**src/rtl/hazard_ctrl.sv**
```systemverilog
// -----------------------------------------------------------------------------
// hazard_ctrl
//
// Pipeline hazard controller for a classic five-stage in-order core
// (IF, ID, EX, MEM, WB). It decides, every cycle and with zero latency, which
// stage must stall, flush or extend its occupancy:
//   * ID stall on a load-use dependency against the instruction in EX.
//   * ID flush when the branch in EX resolves taken.
//   * EX extension while the multi-cycle multiply/divide unit (MDU) runs.
//   * MEM extension while a memory access waits for the memory to respond.
// It also keeps a saturating count of consecutive memory wait cycles and a
// sticky timeout flag that is raised once that count pins at its maximum.
//
// Ports
//   clk              sole clock, all state changes on its rising edge
//   rst              synchronous, active-high reset
//   id_rs, id_rt     ID-stage source register numbers
//   id_uses_rs/rt    ID instruction actually reads rs / rt
//   id_dirty         ID slot holds a bubble
//   ex_rd            EX destination register
//   ex_mem_read      EX instruction is a load
//   ex_dirty         EX slot holds a bubble
//   ex_branch_taken  EX branch resolved taken
//   ex_mdu_start     EX instruction starts an MDU operation
//   ex_mdu_div       MDU operation select: 0 = multiply, 1 = divide
//   mem_req          MEM stage is issuing a memory access
//   mem_ready        memory accepts/completes the access this cycle
//   mem_dirty        MEM slot holds a bubble
//   stall/flush/extend  per-stage control, bit4=IF .. bit0=WB
//   busy             MDU FSM is not idle
//   mdu_done         one-cycle pulse when the MDU result leaves EX
//   mem_wait_cnt     saturating count of consecutive memory wait cycles
//   mem_timeout      sticky: wait count pinned at 255 while still waiting
// -----------------------------------------------------------------------------
module hazard_ctrl (
  input  logic       clk,
  input  logic       rst,
  input  logic [4:0] id_rs,
  input  logic [4:0] id_rt,
  input  logic       id_uses_rs,
  input  logic       id_uses_rt,
  input  logic       id_dirty,
  input  logic [4:0] ex_rd,
  input  logic       ex_mem_read,
  input  logic       ex_dirty,
  input  logic       ex_branch_taken,
  input  logic       ex_mdu_start,
  input  logic       ex_mdu_div,
  input  logic       mem_req,
  input  logic       mem_ready,
  input  logic       mem_dirty,
  output logic [4:0] stall,
  output logic [4:0] flush,
  output logic [4:0] extend,
  output logic       busy,
  output logic       mdu_done,
  output logic [7:0] mem_wait_cnt,
  output logic       mem_timeout
);

  // Counter preload values. The start cycle itself already extends EX, so a
  // multiply occupies EX for 1 + 2 + 1 = 4 cycles and a divide for
  // 1 + 30 + 1 = 32 cycles when MEM is not waiting.
  localparam logic [4:0] MUL_CYC = 5'd2;
  localparam logic [4:0] DIV_CYC = 5'd30;

  typedef enum logic {
    IDLE = 1'b0,
    MDU  = 1'b1
  } state_t;

  state_t     state;
  state_t     state_nxt;
  logic [4:0] cnt;
  logic [4:0] cnt_nxt;

  logic       ex_valid;
  logic       mem_ext;
  logic       mdu_ext;
  logic       done_raw;
  logic       load_use;
  logic       flush_id;
  logic       stall_id;
  logic       pipe_held;

  // Saturating +1 for the 8-bit wait counter.
  function automatic logic [7:0] sat_inc8(input logic [7:0] v);
    return (v == 8'hFF) ? v : v + 8'd1;
  endfunction

  assign ex_valid = ex_mdu_start & ~ex_dirty;

  // A bubble in MEM never waits on memory. Reset masks the output so the
  // pipeline sees no extension while the controller is being reset.
  assign mem_ext = ~rst & mem_req & ~mem_ready & ~mem_dirty;

  // MDU sequencing: next state, counter and the raw EX extension/done
  // strobes. The counter keeps running while MEM waits; only the final
  // hand-off out of EX has to wait for MEM to advance.
  always_comb begin
    state_nxt = state;
    cnt_nxt   = cnt;
    mdu_ext   = 1'b0;
    done_raw  = 1'b0;
    case (state)
      IDLE: begin
        if (ex_valid) begin
          mdu_ext   = 1'b1;
          cnt_nxt   = ex_mdu_div ? DIV_CYC : MUL_CYC;
          state_nxt = MDU;
        end
      end
      MDU: begin
        if (cnt != 5'd0) begin
          mdu_ext = 1'b1;
          cnt_nxt = cnt - 5'd1;
        end else if (!mem_ext) begin
          done_raw  = 1'b1;
          state_nxt = IDLE;
        end
      end
      default: begin
        state_nxt = IDLE;
      end
    endcase
  end

  // Load-use: a load in EX writes a register the ID instruction reads.
  // Register 0 is hard-wired, so it never creates a dependency.
  assign load_use = ex_mem_read & ~ex_dirty & ~id_dirty & (ex_rd != 5'd0) &
                    ((id_uses_rs & (id_rs == ex_rd)) |
                     (id_uses_rt & (id_rt == ex_rd)));

  // While EX or MEM is extended nothing advances, so ID decisions are
  // deferred until the pipeline moves again. A taken branch squashes ID,
  // which makes any stall of that same instruction pointless.
  assign pipe_held = mdu_ext | mem_ext;
  assign flush_id  = ~rst & ~pipe_held & ex_branch_taken & ~ex_dirty;
  assign stall_id  = ~rst & ~pipe_held & load_use & ~flush_id;

  assign stall    = {1'b0, stall_id, 3'b000};
  assign flush    = {1'b0, flush_id, 3'b000};
  assign extend   = {2'b00, mdu_ext & ~rst, mem_ext, 1'b0};
  assign busy     = ~rst & (state == MDU);
  assign mdu_done = ~rst & done_raw;

  // State register: FSM, MDU counter, memory wait statistics.
  always_ff @(posedge clk) begin
    if (rst) begin
      state        <= IDLE;
      cnt          <= 5'd0;
      mem_wait_cnt <= 8'd0;
      mem_timeout  <= 1'b0;
    end else begin
      state <= state_nxt;
      cnt   <= cnt_nxt;
      if (mem_ext) begin
        mem_wait_cnt <= sat_inc8(mem_wait_cnt);
      end else begin
        mem_wait_cnt <= 8'd0;
      end
      if (mem_ext && (mem_wait_cnt == 8'hFF)) begin
        mem_timeout <= 1'b1;
      end
    end
  end

endmodule

```
**config.mk**
```make
export PLATFORM = asap7
export DESIGN_NAME = hazard_ctrl
export DESIGN_NICKNAME = d
export VERILOG_FILES = /design/src/rtl/hazard_ctrl.sv
export SDC_FILE = /design/constraint.sdc
export NUM_CORES = 1
export LEC_CHECK = 0
export BUFFER_PORTS_ARGS = -buffer_cell BUFx4_ASAP7_75t_R
export CAP_MARGIN = 25
export CORE_MARGIN = 1
export CORE_UTILIZATION = 40
export CORNER = BC
export CTS_CLUSTER_DIAMETER = 8
export CTS_CLUSTER_SIZE = 24
export DETAILED_ROUTE_END_ITERATION = 12
export HOLD_SLACK_MARGIN = 15.0
export PLACE_DENSITY = 0.74
export RECOVER_POWER = 25
export SETUP_SLACK_MARGIN = 5.0
export SYNTH_ARGS = -nofsm -noshare
export SYNTH_HDL_FRONTEND = slang
export SYNTH_SLANG_ARGS = --single-unit
```
**constraint.sdc**
```tcl
# times in ps, capacitances in fF
create_clock -name clk -period 246 [get_ports clk]
set_input_delay 61.5 -clock clk [delete_from_list [all_inputs] [get_ports clk]]
set_output_delay 61.5 -clock clk [all_outputs]
set_load 1 [all_outputs]
```
# ---- After elaboration in Yosys (flattened, before gate mapping)
# Cells that the tools add are included.
dict set report word_totals {
  wordCells 58
  inputBits 28
  output_inout_bits 26
  reg_bits 15
}
dict set report op_classes {
  muxes 13
  bitwise_logic 29
  eq_ne 5
  reduce_logical 5
  n_addsub 2
}
# cell n
set ops {}
lappend ops {{bitwise AND 1 bit} 18}
lappend ops {{2-to-1 mux 5 bit} 3}
lappend ops {{equality test 5 bit} 2}
lappend ops {{case mux 5 bit (2 select lines)} 1}
lappend ops {{nonzero test 5 bit} 2}
lappend ops {{NOT 1 bit} 9}
lappend ops {{adder 8 x 1 -> 8 bit, second input constant} 1}
lappend ops {{equality test 8 bit, second input constant} 1}
lappend ops {{2-to-1 mux 1 bit} 7}
lappend ops {{subtractor 5 x 1 -> 5 bit, second input constant} 1}
lappend ops {{case mux 1 bit (2 select lines)} 2}
lappend ops {{!= test 2 x 1 -> 1 bit, second input constant} 1}
lappend ops {{!= test 2 bit, second input constant} 1}
lappend ops {{bitwise OR 1 bit} 2}
lappend ops {{AND reduction 2 bit} 1}
lappend ops {{OR reduction 2 bit} 1}
lappend ops {{logical AND 1 bit} 1}

# ---- Logic depth before layout (Yosys ltp)
# Gate-level depths: netlist of run 1.
dict set report depth {
  word_depth 11
  ltp_mapped 6
  mapped_depth_nobuf 5
}

# ---- Worst setup path before layout of run 1
# OpenSTA, ideal clock, no wires.
dict set report synth_timing {
  path_kind {flip-flop to output port}
  from {register cnt[0]}
  to {output stall[3]}
  t_arrival_ps 158.0
  slack_ps 26.5
  t_required_ps 184.5
  stages_incl_launch_ff 6
  n_path_buf 1
  cell_sequence {DFFHQNx1 > AND4x1 > AND3x4 > OR2x2 > AND4x1 > BUFx2}
}
dict set report synth_via {
  elab_chain_cells 10
  elab_cells_between_ends 11
  classes_between {mux (2); bitwise (8); reduce/logical (1)}
}
# element line_no
set synth_lines {}
lappend synth_lines {{from (decl)} 74} ;# logic [4:0] cnt;
lappend synth_lines {{from (signal assigned)} 156} ;# cnt <= cnt_nxt;
lappend synth_lines {{nonzero test 5 bit *} 114} ;# if (cnt != 5'd0) begin
lappend synth_lines {{2-to-1 mux 1 bit *} 114}
lappend synth_lines {{case mux 1 bit (2 select lines) *} 105} ;# case (state)
lappend synth_lines {{bitwise OR 1 bit *} 137} ;# assign pipe_held = mdu_ext | mem_ext;
lappend synth_lines {{NOT 1 bit *} {138, 139}}
lappend synth_lines {{bitwise AND 1 bit *} {138, 139}}
lappend synth_lines {{bitwise AND 1 bit (2 in a row)} 138} ;# assign flush_id = ~rst & ~pipe_held & ex_branch_taken & ~ex_dirty;
lappend synth_lines {{NOT 1 bit} 139} ;# assign stall_id = ~rst & ~pipe_held & load_use & ~flush_id;
lappend synth_lines {{bitwise AND 1 bit *} 139}
lappend synth_lines {{to (decl)} 52} ;# output logic [4:0] stall,
# Every way passes the cells marked *; elsewhere a longest branch is shown, timed or not.

# ---- Worst setup path after layout of run 1
dict set report layout_timing {
  from {register cnt[3]}
  to {output mdu_done}
}
dict set report layout_via {
  elab_chain_cells 4
}
# element line_no
set layout_lines {}
lappend layout_lines {{nonzero test 5 bit} 114}
lappend layout_lines {{2-to-1 mux 1 bit} 114}
lappend layout_lines {{2-to-1 mux 1 bit} 105}
lappend layout_lines {{bitwise AND 1 bit} 145} ;# assign mdu_done = ~rst & done_raw;
lappend layout_lines {{to (decl)} 56} ;# output logic mdu_done,
# No other way between the ends.

==> summary.md, run 1 <==
| Metric | Value |
|---|---|
| H-Tree Depth | 1 |
| CP arrival | 180 ps |
| Largest net degree at the start of global routing | 11 |
| Post-synth cell types | 29 |
| Number of global-route vias before repair | 1302 |
| Worst slew pin tran | 42.51 ps |
| Sink Count | 15 |
| Post-layout util | 59.86% |
| Hold path depth | 2 |
| Rows | 22 |
| Reg2reg path depth | 4 |
| Fin crit period | 241.1 ps |
| Unrepaired setup endpoints after global routing | yes |
| Gr busiest metal | M3 |
| Post-Synthesis Cells | 129 |
| Top Ports | 54 |
| Setup TNS | 0 ps |
| Synthesized flop and latch total | 15 |
| Reg2reg start | mem_wait_cnt[0] |
| Gr ovfl total | 0 |
| Outcome | finished, final reports clean |
| Core area | 36.25 um^2 |
| Max cap viols | 0 |
| Rel. slew slack | 86.72% |
| Die Height | 8.145 um |
| Hold Crit Start | rst |
| R2R setup slack | 77 ps |
| Final GP Congestion | 0.5103 |
| Post-DP HPWL | 273.4 um |
| All-Layer GR Usage | 6.229% |
| Synth Area per Inst | 0.1171 um^2 |
| TritonCTS buffer count | 3 |
| Via count | 1218 |
| Via density | 5.389 |
| Die ar. | 66.34 um^2 |
| CTS tree | built |
| Crit path capture type | output pin |
| Area growth syn-to-layout | 43.63% |
| Drt first-iter violations | 3 |
| Final setup margin | 4.859 ps |
| Fmax | 4147 MHz |
| Post-Syn Area | 15.11 um^2 |
| Root Buffer | BUFx2 |
| Crit start category | register |
| Hold WC Path Type | input pin to register |
| Clk slew on worst S/H paths | 21 ps |
| Final hold viol count | 0 |
| Power Density | 13150 nW/um^2 |
| Data required, critical path | 185 ps |
| Initial Utilization | 41.67% |
| Yosys warnings | 1 |
| RR Endpoint | mem_wait_cnt[6] |
| Peak VDD IR | 0.005127 V |
| Tcrit/Tclk final | 98.02% |
| Ant diodes | 0 |
| Crit Path Class | register to output pin |
| Sequential fraction of the synthesis area | 28.96% |
| Worst slack, placed | 6.085 ps |
| Hold EP | cnt[4] |
| I/O Buffers | 42 |
| Global-route wire length before repair | 544 um |
| Share of cells above drive strength 1 | 51.65% |
| Initial DRT Pass Iterations | 2 |
| Clock buffer depth | 2 |
| Maximum fanout along the worst path | 4 |
| Post-route DRC | 0 |
| DRT antenna net count | 0 |
| Final-stage net count | 211 |
| M3 Usage GRT | 12.23% |
| M4 usage in global routing | 4.830% |
| Slew Limit Fails | 0 |
| Leakage | 14.61 nW |
| Chip Width | 8.145 um |
| Worst hold slack | 42.53 ps |
| Layout Skew | 2.446 ps |
| Avg WL per Cell | 1.381 um |
| Post-Route WL | 312 um |
| Global Route M2 Usage | 11.20% |
| Final Setup Violations | 0 |
| Insertion delay to the later sink of the worst-skew pair | 33 ps |
| Hold_buf cts | 0 |
| # fillers | 185 |
kinds of logic after synthesis:
group / share of synthesized area (%)
and+or+nand+nor: 26.83
buffers and inverters: 13.51
AOI/OAI and AO/OA: 18.73
DFF: 28.96
xor gates and xnor gates: 11.68
other: 0.2896
layer usage:
| layer | vias up | wire, um |
|---|---|---|
| M5 | 0 | 13 |
| M7 | - | 0 |
| M6 | 0 | 0 |
| M4 | 15 | 54 |
| M3 | 87 | 142 |
| M2 | 602 | 102 |
| M1 | 514 | - |
report_power, final:
group          switching (mW)  internal (mW)  leakage, nW  total [mW]
Clock                  0.0338         0.0703        0.587       0.104
Sequential            0.00224         0.0964         2.46      0.0986
Combinational          0.0311         0.0514         11.6      0.0826
Total                  0.0672          0.218         14.6       0.285
flip-flops by register name, indices dropped and copies added, names as in the netlist:
signal / cells
mem_wait_cnt: 8
state: 1
cnt: 5
mem_timeout: 1
final cells by class:
type | instances | area, um^2 | area share, %
timing repair buffer | 55 | 5.395 | 24.87
tap | 44 | 1.283 | 5.914
inverter | 19 | 0.8456 | 3.898
clock buffer | 4 | 0.6561 | 3.024
multi-input combinational | 78 | 8.661 | 39.92
tie | 11 | 0.4811 | 2.218
sequential | 15 | 4.374 | 20.16
worst max-delay path: stages, from the launching register on:
cell	delay (ps)
DFFHQNx1	42
AND4x2	30
AND3x4	23
BUFx2	17
AND3x1	18
BUFx4	18
placed cells by master (no fill, tap or decap), drive strengths merged, types with 3 or more instances in the layout:
master / instances
OR3: 6
OA211: 4
AND4: 4
INV: 19
OAI21: 4
NAND2: 3
AO21: 4
BUF: 59
OR4: 4
AND3: 9
TIELO: 11
OA21: 5
XNOR2: 10
DFFHQN: 15
NOR2: 6
AND2: 8
worst max path at each step:
stage                     slack, ps        to     start
after floorplan                  26  stall[3]    cnt[0]
after global placement            8  stall[3]  ex_rd[3]
after detailed placement          6  stall[3]  ex_rd[3]
after CTS                         6  stall[3]    cnt[0]
after global routing            0.6  mdu_done    cnt[3]
final                             5  mdu_done    cnt[3]
timing repair:
action	4_1_cts	5_1_grt
resized for setup	2	1
setup buffers	6	0
setup endpoints to repair	3	3
pin swaps	3	0
cells in the mapped netlist:
library cell	number	share of area, %
BUFx3	1	0.58
AOI21x1	2	1.5
OA211x2	4	3.1
INVx1	17	4.9
NOR2x1	6	3.5
OA21x2	5	3.4
AOI211x1	2	2.3
OR2x2	2	1.2
XOR2x2	1	1.1
AND4x1	4	2.7
AND2x2	8	4.6
XNOR2x2	10	11
AO22x1	1	0.87
OAI21x1	4	3.1
BUFx2	15	7.2
AO21x1	4	2.3
AO32x1	1	0.77
DFFHQNx1	15	29
OR5x1	1	0.77
AOI221x1	1	1.4
OR4x2	1	0.77
AND3x4	1	1.4
TIELOx1	1	0.29
OR3x1	6	3.5
AND3x2	1	0.68
INVx2	2	0.77
OR4x1	3	2.0
NAND2x1	3	1.7
AND3x1	7	4.1
through the flow:
step                      cell area (um^2)  cells  power [mW]
after floorplan                      15.54    139      0.1546
after global placement               20.54    216      0.1775
after detailed placement             20.54    216      0.1785
after CTS                            21.75    226      0.2871
after global routing                 21.70    226      0.2916
final                                21.70    226      0.2853
Note: power is estimated with default switching activity, not from simulation.
==> inputs of run 2 (changes only) <==
Clock period 246 ps to 230 ps, I/O delays scaled along.
==> run 2 against run 1 <==
Critical path depth did not move. First-iteration DRC count rose to 6.3 times the previous value. Count of clock-buffer cells in the layout did not move. Total power rose by 9.4%. Via count rose by 0.33%. Sequential power rose by 8%. Sequential cell count did not move. The flow now finishes with violations (setup timing). Utilization rose by 1.3 points. Cell count rose by 0.88%. Final area rose by 2.2%. Wire length rose by 4.5%. Clock power rose by 9%.
==> summary.md, run 2 (same netlist as run 1, synthesis figures left out) <==
| Metric | Value |
|---|---|
| Final hold viol count | 0 |
| Worst path slowest cell | DFFHQNx1 |
| Reg2reg path depth | 4 |
| All-Layer GR Usage | 6.459% |
| Ant diodes | 0 |
| Largest Register | mem_wait_cnt |
| Final GP Congestion | 0.5127 |
| Initial DRT Pass Iterations | 2 |
| I/O Buffers | 42 |
| WP buf/inv | 1 |
| TritonCTS buffer count | 3 |
| Post-DP HPWL | 277.1 um |
| Largest regs | mem_wait_cnt x8, cnt x5 |
| Avg WL per Cell | 1.430 um |
| Worst slew pin tran | 43.90 ps |
| Sequential power share | 33.9% |
| Slew Limit Fails | 0 |
| CP arrival | 183 ps |
| Unrepaired setup endpoints after global routing | yes |
| Switch share | 24.13% |
| Commonest non-fill, non-tap cell in the layout | BUFx4 |
| Share of cells above drive strength 1 | 52.72% |
| Gr ovfl total | 0 |
| Net Sw Power | 0.07533 mW |
| Most frequent CP cell | AND4x1 |
| Hold Crit Start | ex_dirty |
| Drt first-iter violations | 19 |
| Chip Width | 8.145 um |
| Via density | 5.360 |
| Maximum fanout along the worst path | 3 |
| Root Buffer | BUFx2 |
| Leakage | 15.17 nW |
| Internal cell power | 0.2369 mW |
| Crit path capture type | output pin |
| Die ar. | 66.34 um^2 |
| Clock buffer depth | 2 |
| Power Density | 14090 nW/um^2 |
| Fmax | 4164 MHz |
| Hold_buf cts | 0 |
| Setup TNS | -21.25 ps |
| Max cap viols | 0 |
| Post-Route WL | 326 um |
| Crit Path Class | register to output pin |
| Crit start category | register |
| Rows | 22 |
| Comb power frac | 29.8% |
| Final setup margin | -10.13 ps |
| Via count | 1222 |
| Global-route wire length before repair | 554 um |
| Layout Skew | 3.163 ps |
| Top Family by Delay on Critical Path | simple AND/OR/NAND/NOR gates |
| Top Ports | 54 |
| DP Cell Count | 217 |
| Insertion delay to the later sink of the worst-skew pair | 34 ps |
| Reg2reg start | mem_wait_cnt[0] |
| DRT antenna net count | 0 |
| Die Height | 8.145 um |
| CTS tree | built |
| Number of global-route vias before repair | 1261 |
| Peak VDD IR | 0.005529 V |
| Final Setup Violations | 4 |
| Clock Power Share | 36.3% |
| Most frequent cells in the layout | 38 x BUFx4, 17 x INVx1, 15 x DFFHQNx1 |
| Crit path largest cell delay | 45 ps |
| Pwr Total | 0.3122 mW |
| # fillers | 200 |
| Hold path depth | 3 |
| Failing checks | setup timing |
| Worst path cell trace | AND4x1, AND3x4, OR2x2, AND4x1, BUFx4f |
| Core area | 36.25 um^2 |
| Clk slew on worst S/H paths | 22 ps |
| Area growth syn-to-layout | 46.72% |
| Final-stage net count | 213 |
| Largest net degree at the start of global routing | 11 |
| Largest register FFs | 8 |
| CP Launch Point | cnt[3] |
| Outcome | complete, but fails checks |
| Hold WC Path Type | input pin to register |
| Tcrit/Tclk final | 104.4% |
| Non-filler cells, final | 228 |
| Initial Utilization | 41.67% |
| CP Depth | 5 |
| Rel. slew slack | 86.28% |
| H-Tree Depth | 1 |
| Sink Count | 15 |
| Data required, critical path | 173 ps |
| Fin crit period | 240.1 ps |
| Post-route DRC | 0 |
-- run 2: changes by cell type in the layout (fill, tap and decap cells not counted), sizes merged --
cell,before,now
BUF,59,61
-- run 2: worst min-delay path, delay by kind of cell --
family                 cells  cell delay, ps
AOI/OAI and AO/OA          1               8
and+or+nand+nor            1              14
buffers and inverters      1              15
-- run 2: layer usage --
| layer | track usage [%] | wire length, um |
|---|---|---|
| M2 | 12.33 | 111 |
| M5 | 2.794 | 13 |
| M4 | 4.334 | 49 |
| M7 | 0 | 0 |
| M3 | 12.37 | 151 |
| M6 | 0 | 0 |
-- run 2: stage by stage --
| step | setup WS [ps] | hold slack [ps] | instance area [um^2] | utilization [%] |
|---|---|---|---|---|
| finish | -10.13 | 48.54 | 22.16 | 61.14 |
| global route | -14.41 | 49.56 | 22.16 | 61.14 |
| CTS | -10.23 | 48.26 | 22.07 | 60.90 |
| detailed placement | -2.627 | 48.78 | 20.63 | 56.92 |
| global placement | -0.5034 | 47.63 | 20.63 | 56.92 |
| floorplan | 14.47 | 45.89 | 15.54 | - |
-- run 2: what timing repair did --
item | in CTS | in global routing
endpoints found under the setup margin | 4 | 4
gates cloned | 0 | 0
hold endpoints to repair | 0 | 0
setup buffers | 6 | 1
pin swaps | 3 | 0
gates resized for setup | 7 | 0
-- run 2: worst paths after layout --
path | end | slack, ps
min reg2reg | mem_wait_cnt[7] | 50
min | cnt[4] | 49
max reg2reg | mem_wait_cnt[6] | 63
max | stall[3] | -10
-- run 2: cell type report --
cell class	count	area (um^2)	share of cell area, %
sequential	15	4.374	19.74
multi-input combinational	78	8.763	39.54
clock buffer	4	0.6561	2.961
timing repair buffer	57	5.745	25.92
tie	11	0.4811	2.171
tap	44	1.283	5.789
inverter	19	0.8602	3.882
-- run 2: power by group through the flow --
stage / clock (mW) / sequential, mW / combinational, mW
5_1_grt: 0.116 / 0.106 / 0.0968
3_5_place_dp: 0 / 0.110 / 0.0810
4_1_cts: 0.114 / 0.106 / 0.0917
2_1_floorplan: 0 / 0.111 / 0.0544
6_report: 0.113 / 0.106 / 0.0930
3_3_place_gp: 0 / 0.110 / 0.0802
==> inputs of run 3 (changes only) <==
Settings changed: ABC_AREA from default to 1, PLACE_DENSITY 0.74 to 0.72.
==> run 3 against run 2 <==
The flow now finishes without violations. Global-route usage fell by 0.49 points. Combinational power up 20%. Sequential cell count unchanged. Non-clock buffer count decreased by 3. Critical path depth up 1. Synthesized cell count increased by 18%. Total power grew 7.0%. Critical path type unchanged. Largest power group is now combinational cells. Highest routed layer unchanged.
==> summary.md, run 3 <==
| Metric | Value |
|---|---|
| Outcome | finished, final reports clean |
| RR Endpoint | cnt[4] |
| All-Layer GR Usage | 5.969% |
| Most common cell in the netlist | INVx1 |
| Largest regs | mem_wait_cnt x8, cnt x5 |
| Synth Area per Inst | 0.1162 um^2 |
| Final setup margin | 3.311 ps |
| Reg area | 4.389 um^2 |
| Final-stage net count | 232 |
| Most used DFF post-synth | DFFHQNx1 |
| Via density | 5.004 |
| Fmax | 4411 MHz |
| Post-route DRC | 0 |
| Root Buffer | BUFx2 |
| Peak VDD IR | 0.003693 V |
| Post-DP HPWL | 297.5 um |
| Avg WL per Cell | 1.327 um |
| Initial DRT Pass Iterations | 2 |
| Post-Synthesis Cells | 152 |
| Die ar. | 74.70 um^2 |
| Slew Limit Fails | 0 |
| Routed wl M3 | 162 um |
| Die Height | 8.643 um |
| Commonest non-fill, non-tap cell in the layout | BUFx4 |
| Crit start category | register |
| Synthesized flop and latch total | 15 |
| Synth top area cells | DFFHQNx1 25%, AOI21x1 9.2%, XNOR2x2 7.3% |
| Global-route wire length before repair | 578 um |
| Ant diodes | 0 |
| Post-synth cell types | 28 |
| Most frequent cells in the layout | 39 x BUFx4, 28 x INVx1, 14 x AOI21x1, 14 x NOR2x1, 14 x DFFHQNx1 |
| Reg2reg path depth | 8 |
| Largest Register | mem_wait_cnt |
| Clock buffer depth | 2 |
| Maximum fanout along the worst path | 3 |
| Max cap viols | 0 |
| M2 WL | 110 um |
| Worst slack, placed | 7.575 ps |
| Sequential fraction of the synthesis area | 24.77% |
| Via count | 1256 |
| CP arrival | 169 ps |
| Tcrit/Tclk final | 98.56% |
| Sink Count | 15 |
| Number of global-route vias before repair | 1360 |
| Setup TNS | 0 ps |
| Rows | 24 |
| Area occupied by multi-input gates | 10.21 um^2 |
| # fillers | 240 |
| Unrepaired setup endpoints after global routing | yes |
| Worst slew pin tran | 50.15 ps |
| Chip Width | 8.643 um |
| Final GP Congestion | 0.5236 |
| CP Launch Point | cnt[2] |
| Clk slew on worst S/H paths | 23 ps |
| TritonCTS buffer count | 3 |
| R2R setup slack | 52 ps |
| Crit Path Class | register to output pin |
| Gr ovfl total | 0 |
| Area growth syn-to-layout | 36.58% |
| Crit path capture type | output pin |
| Post-Syn Area | 17.66 um^2 |
| Top Metal Used | M5 |
| Share of cells above drive strength 1 | 41.38% |
| Share of the synthesized area in the top cell type | 24.77% |
| Fin crit period | 226.7 ps |
| Reg2reg start | cnt[2] |
| Data required, critical path | 173 ps |
| Top cells by count, synth | 28 x INVx1, 15 x DFFHQNx1, 14 x AOI21x1, 14 x BUFx2, 13 x NOR2x1 |
| Final hold viol count | 0 |
| CTS tree | built |
| Hold_buf cts | 0 |
| Power Density | 13850 nW/um^2 |
| Hold Crit Start | mem_wait_cnt[7] |
| Initial Utilization | 41.36% |
| Rel. slew slack | 84.33% |
| Leakage | 15.31 nW |
| Largest net degree at the start of global routing | 11 |
| Yosys warnings | 1 |
| Post-Route WL | 333 um |
| Final Setup Violations | 0 |
| I/O Buffers | 42 |
| Largest area contributor in the netlist | DFFHQNx1 |
| Largest register FFs | 8 |
| Insertion delay to the later sink of the worst-skew pair | 33 ps |
| Hold WC Path Type | register to register |
| Routed wl M4 | 43 um |
| Worst setup path endpoint | stall[3] |
| Drt first-iter violations | 14 |
| H-Tree Depth | 1 |
| DRT antenna net count | 0 |
| Layout Skew | 2.440 ps |
| Core area | 42.69 um^2 |
| Top Ports | 54 |
| Async SR Flop Fraction | 0% |
## run 3: cell count changes in the layout (fill, tap and decap cells not counted), moves of 5 or more
cell     delta
AOI21x1    +12
INVx1      +11
NAND2x1    +10
NOR2x1      +9
BUFx3       -6
OR3x1       -6
AND2x2      -5
AND3x1      -5
NAND3x1     +5
## run 3: logic make-up after synthesis
family / after synthesis / share of synthesized area (%)
AOI/OAI and AO/OA: 29 / 19.49
xor gates and xnor gates: 13 / 11.81
buffers and inverters: 49 / 16.52
DFF: 15 / 24.77
other: 1 / 0.2477
and+or+nand+nor: 45 / 27.17
## run 3: per-layer routing
layer | vias up | global-route usage (%)
M2 | 622 | 10.10
M5 | 0 | 2.452
M7 | - | 0
M1 | 546 | -
M4 | 19 | 4.137
M3 | 69 | 12.42
M6 | 0 | 0
## run 3: how the worst min path moves through the flow
| stage | end | cells after the start | slack (ps) |
|---|---|---|---|
| floorplan | mem_wait_cnt[6] | 1 | 35 |
| global placement | mem_wait_cnt[6] | 1 | 36 |
| detailed placement | mem_wait_cnt[6] | 1 | 36 |
| CTS | mem_wait_cnt[6] | 1 | 37 |
| global route | mem_wait_cnt[6] | 1 | 38 |
| finish | mem_wait_cnt[6] | 1 | 36 |
## run 3: timing repair
action | CTS | global route
endpoints found under the setup margin | 4 | 4
resized for setup | 4 | 0
pin swaps | 5 | 4
setup buffers | 6 | 1
## run 3: final cells by class
cell class                 instances  share of cell area, %
clock buffer                       4                  2.721
tie                               11                  1.995
inverter                          32                  6.288
timing repair buffer              54                  22.67
sequential                        15                  18.20
tap                               48                  5.804
multi-input combinational         87                  42.32
## run 3: worst max-delay path, stage by stage (launching register included)
cell	delay, ps
DFFHQNx1	47
NAND2x1	13
NOR2x2	10
AOI21x1	10
OR4x1	31
NOR2x1	11
BUFx4f	13
## run 3: power by group
group | switching, mW | internal, mW | leakage, nW
Sequential | 0.00519 | 0.105 | 2.50
Combinational | 0.0506 | 0.0611 | 12.2
Clock | 0.0370 | 0.0752 | 0.587
## run 3: metrics by stage
stage / power, mW / instance area (um^2) / std cells / utilization [%] / hold WS (ps)
2_1_floorplan: 0.1891 / 18.09 / 162 / - / 35.09
5_1_grt: 0.3442 / 24.12 / 251 / 56.49 / 37.71
4_1_cts: 0.3348 / 24.17 / 250 / 56.63 / 36.76
6_report: 0.3339 / 24.12 / 251 / 56.49 / 36.49
3_5_place_dp: 0.2135 / 22.88 / 240 / 53.59 / 36.32
3_3_place_gp: 0.2122 / 22.88 / 240 / 53.59 / 35.97
